[config.mk]
export PLATFORM = ihp-sg13g2
export DESIGN_NAME = seq_mag_comparator
export DESIGN_NICKNAME = d
export VERILOG_FILES = /design/src/rtl/comparator_pkg.sv /design/src/rtl/comparator_digit.sv /design/src/rtl/seq_mag_comparator.sv
export SDC_FILE = /design/constraint.sdc
export NUM_CORES = 1
export LEC_CHECK = 0
export BUFFER_PORTS_ARGS = -buffer_cell sg13g2_buf_2
export CORE_MARGIN = 17
export CORE_UTILIZATION = 57
export CTS_CLUSTER_SIZE = 7
export DETAILED_ROUTE_END_ITERATION = 7
export PLACE_DENSITY = 0.79
export SYNTH_ARGS = -nofsm -noshare
export SYNTH_HDL_FRONTEND = slang
export SYNTH_SLANG_ARGS = --single-unit
[constraint.sdc]
create_clock -name clk -period 1.5 [get_ports clk]
set_input_delay 0.225 -clock clk [delete_from_list [all_inputs] [get_ports clk]]
set_output_delay 0.225 -clock clk [all_outputs]
set_load 0.02 [all_outputs]
[src/rtl/comparator_pkg.sv]
// Shared types and constants for the sequential magnitude comparator.
// Holds the FSM state encoding, result bit positions and the parameter legality check.
package comparator_pkg;

    typedef enum logic [1:0] {
        IDLE = 2'd0,
        SCAN = 2'd1,
        DONE = 2'd2
    } cmp_state_t;

    localparam int unsigned CMP_LT = 0;
    localparam int unsigned CMP_EQ = 1;
    localparam int unsigned CMP_GT = 2;
    localparam int unsigned CMP_W  = 3;

    // Operand width must split into whole digits of legal size.
    function automatic bit width_ok(input int unsigned width, input int unsigned digit);
        return (digit >= 1) && (digit <= width) && ((width % digit) == 0);
    endfunction

endpackage

[src/rtl/comparator_digit.sv]
// Combinational DIGIT-wide unsigned magnitude compare; exactly one of lt/gt/eq is high.
module comparator_digit #(
    parameter int unsigned DIGIT = 4
) (
    input  logic [DIGIT-1:0] a,
    input  logic [DIGIT-1:0] b,
    output logic             lt,
    output logic             gt,
    output logic             eq
);

    assign lt = (a < b);
    assign gt = (a > b);
    assign eq = (a == b);

endmodule

[src/rtl/seq_mag_comparator.sv]
// Multi-cycle MSD-first magnitude comparator behind valid/ready, early exit on first unequal digit.
// Optional two's-complement mode enabled by the SIGNED_CMP_EN macro (adds the in_signed port).
module seq_mag_comparator
    import comparator_pkg::*;
#(
    parameter int unsigned WIDTH = 16,
    parameter int unsigned DIGIT = 4
) (
    input  logic             clk,
    input  logic             rst_n,
    input  logic             in_valid,
    output logic             in_ready,
    input  logic [WIDTH-1:0] a,
    input  logic [WIDTH-1:0] b,
`ifdef SIGNED_CMP_EN
    input  logic             in_signed,
`endif
    output logic             out_valid,
    input  logic             out_ready,
    output logic             LT,
    output logic             GT,
    output logic             EQ
);

    localparam int unsigned NDIG = WIDTH / DIGIT;
    localparam int unsigned IW   = (NDIG > 1) ? $clog2(NDIG) : 1;
    localparam logic [IW-1:0]    IDX_TOP  = IW'(NDIG - 1);
    localparam logic [WIDTH-1:0] MSB_MASK = WIDTH'(1) << (WIDTH - 1);

    if (!width_ok(WIDTH, DIGIT)) begin : g_bad_params
        $error("seq_mag_comparator: WIDTH must be a nonzero multiple of DIGIT");
    end

    cmp_state_t       state, state_d;
    logic [IW-1:0]    idx, idx_d;
    logic [WIDTH-1:0] a_q, a_d;
    logic [WIDTH-1:0] b_q, b_d;
    logic [CMP_W-1:0] res_q, res_d;
    logic [WIDTH-1:0] flip;
    logic             dig_lt, dig_gt, dig_eq;

`ifdef SIGNED_CMP_EN
    assign flip = in_signed ? MSB_MASK : '0;
`else
    assign flip = '0;
`endif

    // Operands shift left each equal step, so the active digit is always the top slice.
    comparator_digit #(.DIGIT(DIGIT)) u_digit (
        .a  (a_q[WIDTH-1 -: DIGIT]),
        .b  (b_q[WIDTH-1 -: DIGIT]),
        .lt (dig_lt),
        .gt (dig_gt),
        .eq (dig_eq)
    );

    always_ff @(posedge clk) begin
        if (!rst_n) begin
            state <= IDLE;
            idx   <= IDX_TOP;
            a_q   <= '0;
            b_q   <= '0;
            res_q <= '0;
        end else begin
            state <= state_d;
            idx   <= idx_d;
            a_q   <= a_d;
            b_q   <= b_d;
            res_q <= res_d;
        end
    end

    always_comb begin
        state_d = state;
        idx_d   = idx;
        a_d     = a_q;
        b_d     = b_q;
        res_d   = res_q;
        case (state)
            IDLE: begin
                if (in_valid) begin
                    a_d     = a ^ flip;
                    b_d     = b ^ flip;
                    idx_d   = IDX_TOP;
                    state_d = SCAN;
                end
            end
            SCAN: begin
                if (dig_gt) begin
                    res_d         = '0;
                    res_d[CMP_GT] = 1'b1;
                    state_d       = DONE;
                end else if (dig_lt) begin
                    res_d         = '0;
                    res_d[CMP_LT] = 1'b1;
                    state_d       = DONE;
                end else if (dig_eq && (idx == '0)) begin
                    res_d         = '0;
                    res_d[CMP_EQ] = 1'b1;
                    state_d       = DONE;
                end else begin
                    idx_d = idx - IW'(1);
                    a_d   = a_q << DIGIT;
                    b_d   = b_q << DIGIT;
                end
            end
            DONE: begin
                if (out_ready) begin
                    res_d   = '0;
                    state_d = IDLE;
                end
            end
            default: begin
                res_d   = '0;
                state_d = IDLE;
            end
        endcase
    end

    always_comb begin
        in_ready  = 1'b0;
        out_valid = 1'b0;
        case (state)
            IDLE:    in_ready  = 1'b1;
            DONE:    out_valid = 1'b1;
            default: ;
        endcase
    end

    assign LT = res_q[CMP_LT];
    assign GT = res_q[CMP_GT];
    assign EQ = res_q[CMP_EQ];

endmodule
==> results.md, run 1 <==
* Die height at 118.4 um
* Synth-to-layout area growth at 17.40%
* Crit path buf inv count at 3
* Clk network pwr share at 0.155
* DRC viols at 0
* Global placer's final weighted congestion at approximately 0.48
* Vias at 1859
* Cell leakage power at 0.1380 uW
* Max-fanout violation count at 0
* Fin. Hold Viols at 0
* Levels on crit path at 8
* Comb pwr share at 0.254
* Clock transition at path regs at 0.04 ns
* Pint at 2216 uW
* I/O Buffers at 40
* Net Sw Power at 730.7 uW
* Worst Path Required at approximately 1.6 ns
* Aggregate global-route resource usage at 0.07274
* Worst Setup EP: b_q[5]$_SDFFE_PN0P_
* TAP cells at 0
* Worst slew pin tran at just under 0.2 ns
* Unrepaired setup endpoints after global routing: no
* Num CTS Buffers at 9
* Floorplan row count at 21
* Netlist cell types at 27
* CP endpoint kind: flop
* Post-synthesis instance area at between 4000 and 5000 um^2
* Minimum clock period at 1.315 ns
* Reg2reg end: b_q[5]$_SDFFE_PN0P_
* Worst VDD drop at 7043 uV
* Post-CTS Hold Fix Bufs at 0
* Crit-path max FO at 8
* Clock Root Buffer: buf_4
* First-pass DRT Iterations at 4
* Setup Viol. Count Final at 0
* Flop pwr share at 0.591
* CTS Sinks at 39
* First-pass GRT wire length at 11420 um
* Hpwl dp at 5658 um
* Final period utilization at 0.8766
* Final Max Tran Viols at 0
* Mapped Avg Cell Area at 17.34 um^2
* CP Launch Type: flop
* Drt total wl at between 7000 and 8000 um
* Synth Register Bits at 39
* Worst setup margin at 0.1851 ns
* Post-route ant nets at 0
* DP Worst Slack at 0.1444 ns
* Slowest stage delay, CP at roughly 0.22 ns
* Max-cap violations at 0
* Die area at 14010 um^2
* Worst setup startpoint: b_q[15]$_SDFFE_PN0P_
* Fraction of final layout cells sized beyond drive strength 1 at 0.1886
* WS Path Type: flop to flop
* Critical Path AT at 1.40 ns
* Sequential fraction of the synthesis area at 0.4710
* # diodes at 0
* Setup Fix Bufs, Post-CTS at 0
* Clock Tree Buf Depth at 2
* Io pins at 41
* Area leader, netlist: dfrbpq_1
* Synth warnings at 1
* Leading cell type in the layout, fill and taps excluded: buf_2
* Layout Nets at 371
* Run status: finished clean
* Pin count of the biggest net entering global routing at 9
* CP most frequent cell: buf_1
* Min-Delay Path Class: primary input to flop
* Worst r2r path cells at 8
* CP max-delay cell: dfrbpq_1
* Chip Width at 118.4 um
* Post-DR vias/cell at 5.566
* Skew final at 0.006985 ns
* Highest Clock Rate at ~760 MHz
* CTS resizes at 0
* Reg-to-reg setup timing slack at 0.19 ns
* R2R Path Start: b_q[15]$_SDFFE_PN0P_
* TNS Setup at 0 ns
* Vias in the first global route at between 1500 and 2000
* Core Area at 6668 um^2
* Initial core utilization at 0.6084
* Yosys top cell area share at 0.4710
* H-Tree Depth at 3
* Max transition margin at 0.9219
* CP delay by family, top: buffers and inverters
* CTS tree: done
* PwrDens at 618.6 nW/um^2
* Synthesized instance count at 234
* Grt total ovfl at 0
* Clock latency on the worst-skew pair at 0.22 ns
* Crit-path cells: xor2_1 > nor4_2 > buf_1 > a221oi_1 > buf_4 > buf_1 > nand2_1 > o21ai_1
* Pwr Total at 2946 uW
* Sw frac at 0.2480
* Most frequent cells in the layout: buf_2, dfrbpq_1, tiehi
* Wire length per cell at around 21 um
* Largest cells by area after synthesis: dfrbpq_1, a22oi_1, nand2_1
* Initial antenna violation count at 0
* Initial DRC Count at 60
through the flow:
step,instance area [um^2],hold WS (ns),utilization,cells
after floorplan,4333,0.2622,-,272
after global placement,4605,0.2708,0.6906,321
after detailed placement,4619,0.2736,0.6928,323
after CTS,4756,0.1640,0.7132,333
after global routing,4763,0.1614,0.7143,334
final,4763,0.1712,0.7143,334
layer usage:
| layer | track usage | vias to the layer above | routed length, um |
|---|---|---|---|
| Metal1 | - | 1030 | - |
| Metal2 | 0.1920 | 804 | 4119 |
| Metal3 | 0.1091 | 25 | 2929 |
| Metal4 | 0 | 0 | 81 |
| Metal5 | 0 | - | 0 |
power by group through the flow:
stage,Combinational [uW],Clock [uW],Sequential (uW)
finish,748,456,1740
global route,831,506,1760
CTS,742,468,1740
detailed placement,735,0,1760
global placement,721,0,1750
floorplan,645,0,1740
how the worst min path moves through the flow:
stage	startpoint	endpoint	slack, ns	depth (start not counted)
after floorplan	a_q[4]$_SDFFE_PN0P_	a_q[4]$_SDFFE_PN0P_	0.26	2
after global placement	res_q[0]$_SDFFE_PN0P_	res_q[0]$_SDFFE_PN0P_	0.27	2
after detailed placement	res_q[0]$_SDFFE_PN0P_	res_q[0]$_SDFFE_PN0P_	0.27	2
after CTS	b[0]	b_q[0]$_SDFFE_PN0P_	0.16	3
after global routing	rst_n	idx[1]$_SDFFE_PN1P_	0.16	2
final	b[0]	b_q[0]$_SDFFE_PN0P_	0.17	3
worst reg2reg max path, delay by kind of cell, from the launching register on:
family	cells	stage delay, ns
flops	1	0.22
xor+xnor	1	0.14
simple gates	2	0.17
compound gates	2	0.23
buf+inv	3	0.42
cell families after synthesis:
logic type      after synthesis  share of synthesized area
other cells                   1                   0.001789
flops                        39                     0.4710
mux                          24                     0.1118
compound gates               70                     0.1724
xor+xnor                      4                    0.01431
simple gates                 75                     0.1516
buf+inv                      21                    0.07694
flip-flops by register name, indices dropped and copies added, names as in the netlist:
name   cells
idx        2
b_q       16
res_q      3
a_q       16
state      2
synth_stat cells:
cell type      number
buf_4               3
a21o_1              2
dfrbpq_1           39
a21oi_1            13
nand2_1            37
dlygate4sd2_1       1
xor2_1              4
nor2_1              9
nand3_1             9
a22oi_1            26
a221oi_1            2
o21ai_1            27
nor3_1              2
inv_1               3
and2_1              3
nand2b_1            6
mux2_2             10
mux2_1             14
buf_1               3
nand2_2             1
buf_8               8
nor2b_1             5
nor4_2              1
nor4_1              1
nand4_1             1
tiehi               1
buf_2               3
final cells by class:
cell class / instances / area, um^2
Sequential cell: 39 / 1911
Fill cell: 347 / 1905
Multi-Input combinational cell: 173 / 1827
Timing Repair Buffer: 70 / 589.7
Tie cell: 39 / 283.0
Clock buffer: 9 / 130.6
Inverter: 3 / 16.33
Clock inverter: 1 / 5.443
(Power assumes the default switching activity.)
==> inputs of run 2 (changes only) <==
--- a/config.mk
+++ b/config.mk
@@ -6,11 +6,13 @@
 export NUM_CORES = 1
 export LEC_CHECK = 0
 export BUFFER_PORTS_ARGS = -buffer_cell sg13g2_buf_2
+export CELL_PAD_IN_SITES_DETAIL_PLACEMENT = 1
+export CELL_PAD_IN_SITES_GLOBAL_PLACEMENT = 2
 export CORE_MARGIN = 17
-export CORE_UTILIZATION = 57
+export CORE_UTILIZATION = 38
 export CTS_CLUSTER_SIZE = 7
 export DETAILED_ROUTE_END_ITERATION = 7
-export PLACE_DENSITY = 0.79
+export PLACE_DENSITY = 0.78
 export SYNTH_ARGS = -nofsm -noshare
 export SYNTH_HDL_FRONTEND = slang
 export SYNTH_SLANG_ARGS = --single-unit
==> results.md, run 2 (synthesized netlist as in run 1, its figures left out) <==
* Max-fanout violation count at 0
* Fin. Hold Viols at 0
* Die height at 137.3 um
* Minimum clock period at 1.337 ns
* Vias at between 1500 and 2000
* I/O Buffers at 40
* Cell leakage power at 0.3245 uW
* Skew final at 0.005610 ns
* CTS tree: done
* CTS Sinks at 39
* Leading cell type in the layout, fill and taps excluded: buf_2
* Worst r2r path cells at 6
* Hpwl dp at 6392 um
* Worst setup startpoint: b_q[13]$_SDFFE_PN0P_
* Setup Viol. Count Final at 0
* Aggregate global-route resource usage at 0.06168
* Final period utilization at 0.8914
* First-pass DRT Iterations at 4
* WS Path Type: flop to flop
* Chip Width at 137.3 um
* Crit-path max FO at 8
* Initial DRC Count at 81
* Clock transition at path regs at 0.04 ns
* Max transition margin at 0.9014
* Synth-to-layout area growth at 16.86%
* Hold WS at 0.1668 ns
* Worst VDD drop at 4967 uV
* Die area at roughly 19000 um^2
* TAP cells at 0
* Clock Root Buffer: buf_4
* Hold Path Depth at 3
* Min-Delay Path Class: primary input to flop
* PwrDens at 621.6 nW/um^2
* Final Max Tran Viols at 0
* Hold path start: a[3]
* CP endpoint kind: flop
* Pin count of the biggest net entering global routing at 9
* TNS Setup at 0 ns
* Clk network pwr share at 0.154
* Initial core utilization at 0.4019
* Grt total ovfl at 0
* Unrepaired setup endpoints after global routing: no
* First-pass GRT wire length at 12970 um
* Wire length on Metal4 at 140 um
* Flop pwr share at 0.592
* Wire length per cell at 24.45 um
* Io pins at slightly above 40
* Fraction of final layout cells sized beyond drive strength 1 at 0.1994
* Pint at 2209 uW
* Core Area at 10100 um^2
* Net Sw Power at 737.7 uW
* Most frequent cells in the layout: buf_2, dfrbpq_1, tiehi
* DRC viols at 0
* Comb pwr share at 0.254
* Worst Path Required at 1.59 ns
* H-Tree Depth at 3
* CP Launch Type: flop
* Post-route ant nets at 0
* Sw frac at 0.2503
* Run status: finished clean
* WL Metal2 at around 4700 um
* Num CTS Buffers at 9
* Worst slew pin tran at 0.2473 ns
* Post-DR vias/cell at ~5.5
* Global placer's final weighted congestion at a little under 0.5
* Initial antenna violation count at 0
* Highest Clock Rate at 747.9 MHz
* Max-cap violations at 0
* Post-CTS Hold Fix Bufs at 0
* Floorplan row count at 26
* Clock Tree Buf Depth at 2
* Critical Path AT at 1.43 ns
* Clock latency on the worst-skew pair at 0.23 ns
* # diodes at 0
* Biggest regs: a_q (16), b_q (16), res_q (3)
* R2R Path Start: b_q[13]$_SDFFE_PN0P_
* Drt total wl at 8093 um
* Layout Nets at 368
* Metal3 wire len at 3203 um
* Vias in the first global route at approximately 2000
run 2: cell types whose count changed in the layout (fill, tap and decap cells not counted):
cell   delta
buf_1     -6
buf_2     +4
buf_4     -1
run 2: per-stage QoR:
stage | instance area, um^2 | worst slack (ns) | util | power [uW] | cells
6_report | 4741 | 0.1629 | 0.4696 | 2947 | 331
5_1_grt | 4741 | 0.02724 | 0.4696 | 3132 | 331
4_1_cts | 4725 | 0.1061 | 0.4680 | 2982 | 329
3_5_place_dp | 4589 | 0.1442 | 0.4545 | 2514 | 319
3_3_place_gp | 4589 | 0.1685 | 0.4545 | 2499 | 319
2_1_floorplan | 4333 | 0.3159 | - | 2385 | 272
run 2: power groups by stage:
| stage | clock network, uW | registers [uW] | logic [uW] |
|---|---|---|---|
| 2_1_floorplan | 0 | 1740 | 645 |
| 3_3_place_gp | 0 | 1760 | 738 |
| 3_5_place_dp | 0 | 1770 | 746 |
| 4_1_cts | 481 | 1750 | 752 |
| 5_1_grt | 534 | 1760 | 836 |
| 6_report | 454 | 1750 | 747 |
run 2: critical path: stages, from the launching register on:
cell	delay [ns]
dfrbpq_1	0.21
xor2_1	0.12
nor4_2	0.24
and2_1	0.25
buf_1	0.20
a22oi_1	0.09
o21ai_1	0.10
run 2: final cells by class:
cell class                 count  area [um^2]
clock inverter                 1        5.443
sequential                    39         1911
inverter                       3        16.33
fill                         734         5354
timing repair buffer          67        567.9
tie                           39        283.0
clock buffer                   9        130.6
multi-input combinational    173         1827
run 2: what timing repair did:
action                                  in CTS  in global routing
resized for setup                            0                  0
hold endpoints to repair                     0                  0
setup buffers                                0                  2
endpoints found under the setup margin       0                  4
run 2: per-layer routing:
| layer | vias up | share of wire | track usage |
|---|---|---|---|
| Metal1 | 1022 | - | - |
| Metal2 | 781 | 0.59 | 0.1704 |
| Metal3 | 15 | 0.40 | 0.08707 |
| Metal4 | 0 | 0.017 | 0 |
| Metal5 | - | 0 | 0 |
run 2: final timing paths:
kind	end	slack, ns
setup / recovery	b_q[6]$_SDFFE_PN0P_	0.16
hold / removal	a_q[3]$_SDFFE_PN0P_	0.17
setup reg to reg	b_q[6]$_SDFFE_PN0P_	0.16
hold reg to reg	res_q[0]$_SDFFE_PN0P_	0.28
==> inputs of run 3 (changes only) <==
==> constraint.sdc (replaced) <==
create_clock -name clk -period 1.34 [get_ports clk]
set_input_delay 0.201 -clock clk [delete_from_list [all_inputs] [get_ports clk]]
set_output_delay 0.201 -clock clk [all_outputs]
set_load 0.02 [all_outputs]
==> results.md, run 3 (synthesized netlist as in run 1, its figures left out) <==
* Clock Tree Buf Depth at 2
* Clock Root Buffer: buf_4
* Minimum clock period at 1.228 ns
* Post-route ant nets at 0
* TNS Setup at 0 ns
* Drt total wl at 8298 um
* Synth-to-layout area growth at 18.96%
* CTS resizes at 0
* Max-fanout violation count at 0
* Skew final at 0.004958 ns
* Hpwl dp at 6497 um
* CP Launch Type: flop
* CTS Sinks at 39
* Fraction of final layout cells sized beyond drive strength 1 at 0.2296
* Max transition margin at 0.9246
* Initial core utilization at 0.4019
* WL Metal2 at 4621 um
* Die area at 18860 um^2
* FF/Latch Area at 1911 um^2
* Max-cap violations at 0
* Floorplan row count at 26
* Vias at 1847
* PwrDens at 700.0 nW/um^2
* Fillers at 720
* Worst Path Required at 1.44 ns
* Run status: finished clean
* Clock transition at path regs at ~0.040 ns
* First-pass GRT wire length at roughly 13000 um
* Initial DRC Count at roughly 110
* Fin. Hold Viols at 0
* DRC viols at 0
* Worst slew pin tran at 0.1892 ns
* Wire length per cell at around 25 um
* First-pass DRT Iterations at 4
* Worst r2r path cells at 7
* Final std cells w/o fill at roughly 330
* Initial antenna violation count at 0
* Hold Path Depth at 3
* Num CTS Buffers at 9
* Wire length on Metal4 at 53 um
* Unrepaired setup endpoints after global routing: no
* Most frequent cells in the layout: buf_2, dfrbpq_1, tiehi
* Crit-path max FO at 8
* Biggest regs: a_q (16), b_q (16), res_q (3)
* WS Path Type: flop to flop
* H-Tree Depth at 3
* Min-Delay Path Class: primary input to flop
* Setup Fix Bufs, Post-CTS at 0
* Aggregate global-route resource usage at 0.06310
* Cell leakage power at 0.3186 uW
* Vias in the first global route at approximately 2100
* Core Area at about 10000 um^2
* Final Max Tran Viols at 0
* Leading cell type in the layout, fill and taps excluded: buf_2
* I/O Buffers at 40
* Setup Viol. Count Final at 0
* Worst VDD drop at approximately 11000 uV
* Post-layout util at 0.4781
* Pin count of the biggest net entering global routing at 9
* CP endpoint kind: flop
* # diodes at 0
* Die height at 137.3 um
* Metal3 wire len at 3624 um
* Clock latency on the worst-skew pair at around 0.23 ns
* Area occupied by multi-input gates at 1843 um^2
* Global placer's final weighted congestion at 0.4738
* Final period utilization at 0.9167
* Placed cells at 321
* Post-CTS Hold Fix Bufs at 0
* TAP cells at 0
* Layout Nets at 368
* Highest Clock Rate at approximately 810 MHz
* Grt total ovfl at 0
* Chip Width at 137.3 um
* Post-DR vias/cell at 5.580
* Critical Path AT at 1.33 ns
* CTS tree: done
* Io pins at a little over 40
* Pwr Total at 3379 uW
## run 3: metrics by stage
step	setup slack [ns]	area (um^2)	hold WS [ns]
after floorplan	0.1559	4333	0.2622
after global placement	0.03303	4668	0.2705
after detailed placement	0.04446	4668	0.2749
after CTS	0.02371	4805	0.1325
after global routing	0.003669	4826	0.1167
final	0.1116	4826	0.1446
## run 3: routing by layer
metal,share of wire,up-vias,GRT usage
Metal5,0,-,0
Metal1,-,1022,-
Metal4,0.0064,0,0
Metal3,0.44,11,0.09442
Metal2,0.56,814,0.1672
## run 3: where the power goes
part	internal [uW]	switching [uW]	total [uW]
Clock	249	271	520
Combinational	414	488	902
Sequential	1860	99.0	1960
Total	2520	857	3380
## run 3: cell type report
class / count / share of cell area
Timing Repair Buffer: 67 / 0.1320
Sequential cell: 39 / 0.3959
Multi-Input combinational cell: 173 / 0.3820
Inverter: 3 / 0.003383
Clock inverter: 1 / 0.001128
Clock buffer: 9 / 0.02707
Tie cell: 39 / 0.05865
## run 3: worst paths after layout
path | startpoint | to | slack [ns]
worst max-delay path | a_q[13]$_SDFFE_PN0P_ | b_q[8]$_SDFFE_PN0P_ | 0.11
worst min register to register | res_q[0]$_SDFFE_PN0P_ | res_q[0]$_SDFFE_PN0P_ | 0.28
worst max register to register | a_q[13]$_SDFFE_PN0P_ | b_q[8]$_SDFFE_PN0P_ | 0.11
worst min-delay path | b[0] | b_q[0]$_SDFFE_PN0P_ | 0.14
## run 3: worst max-delay path, cell delays in order, from the launching register on
cell and delay (ns):
dfrbpq_1 0.23, xor2_1 0.17, nor4_2 0.09, a221oi_1 0.13, buf_1 0.19, buf_2 0.17
nand2_1 0.08, o21ai_1 0.04
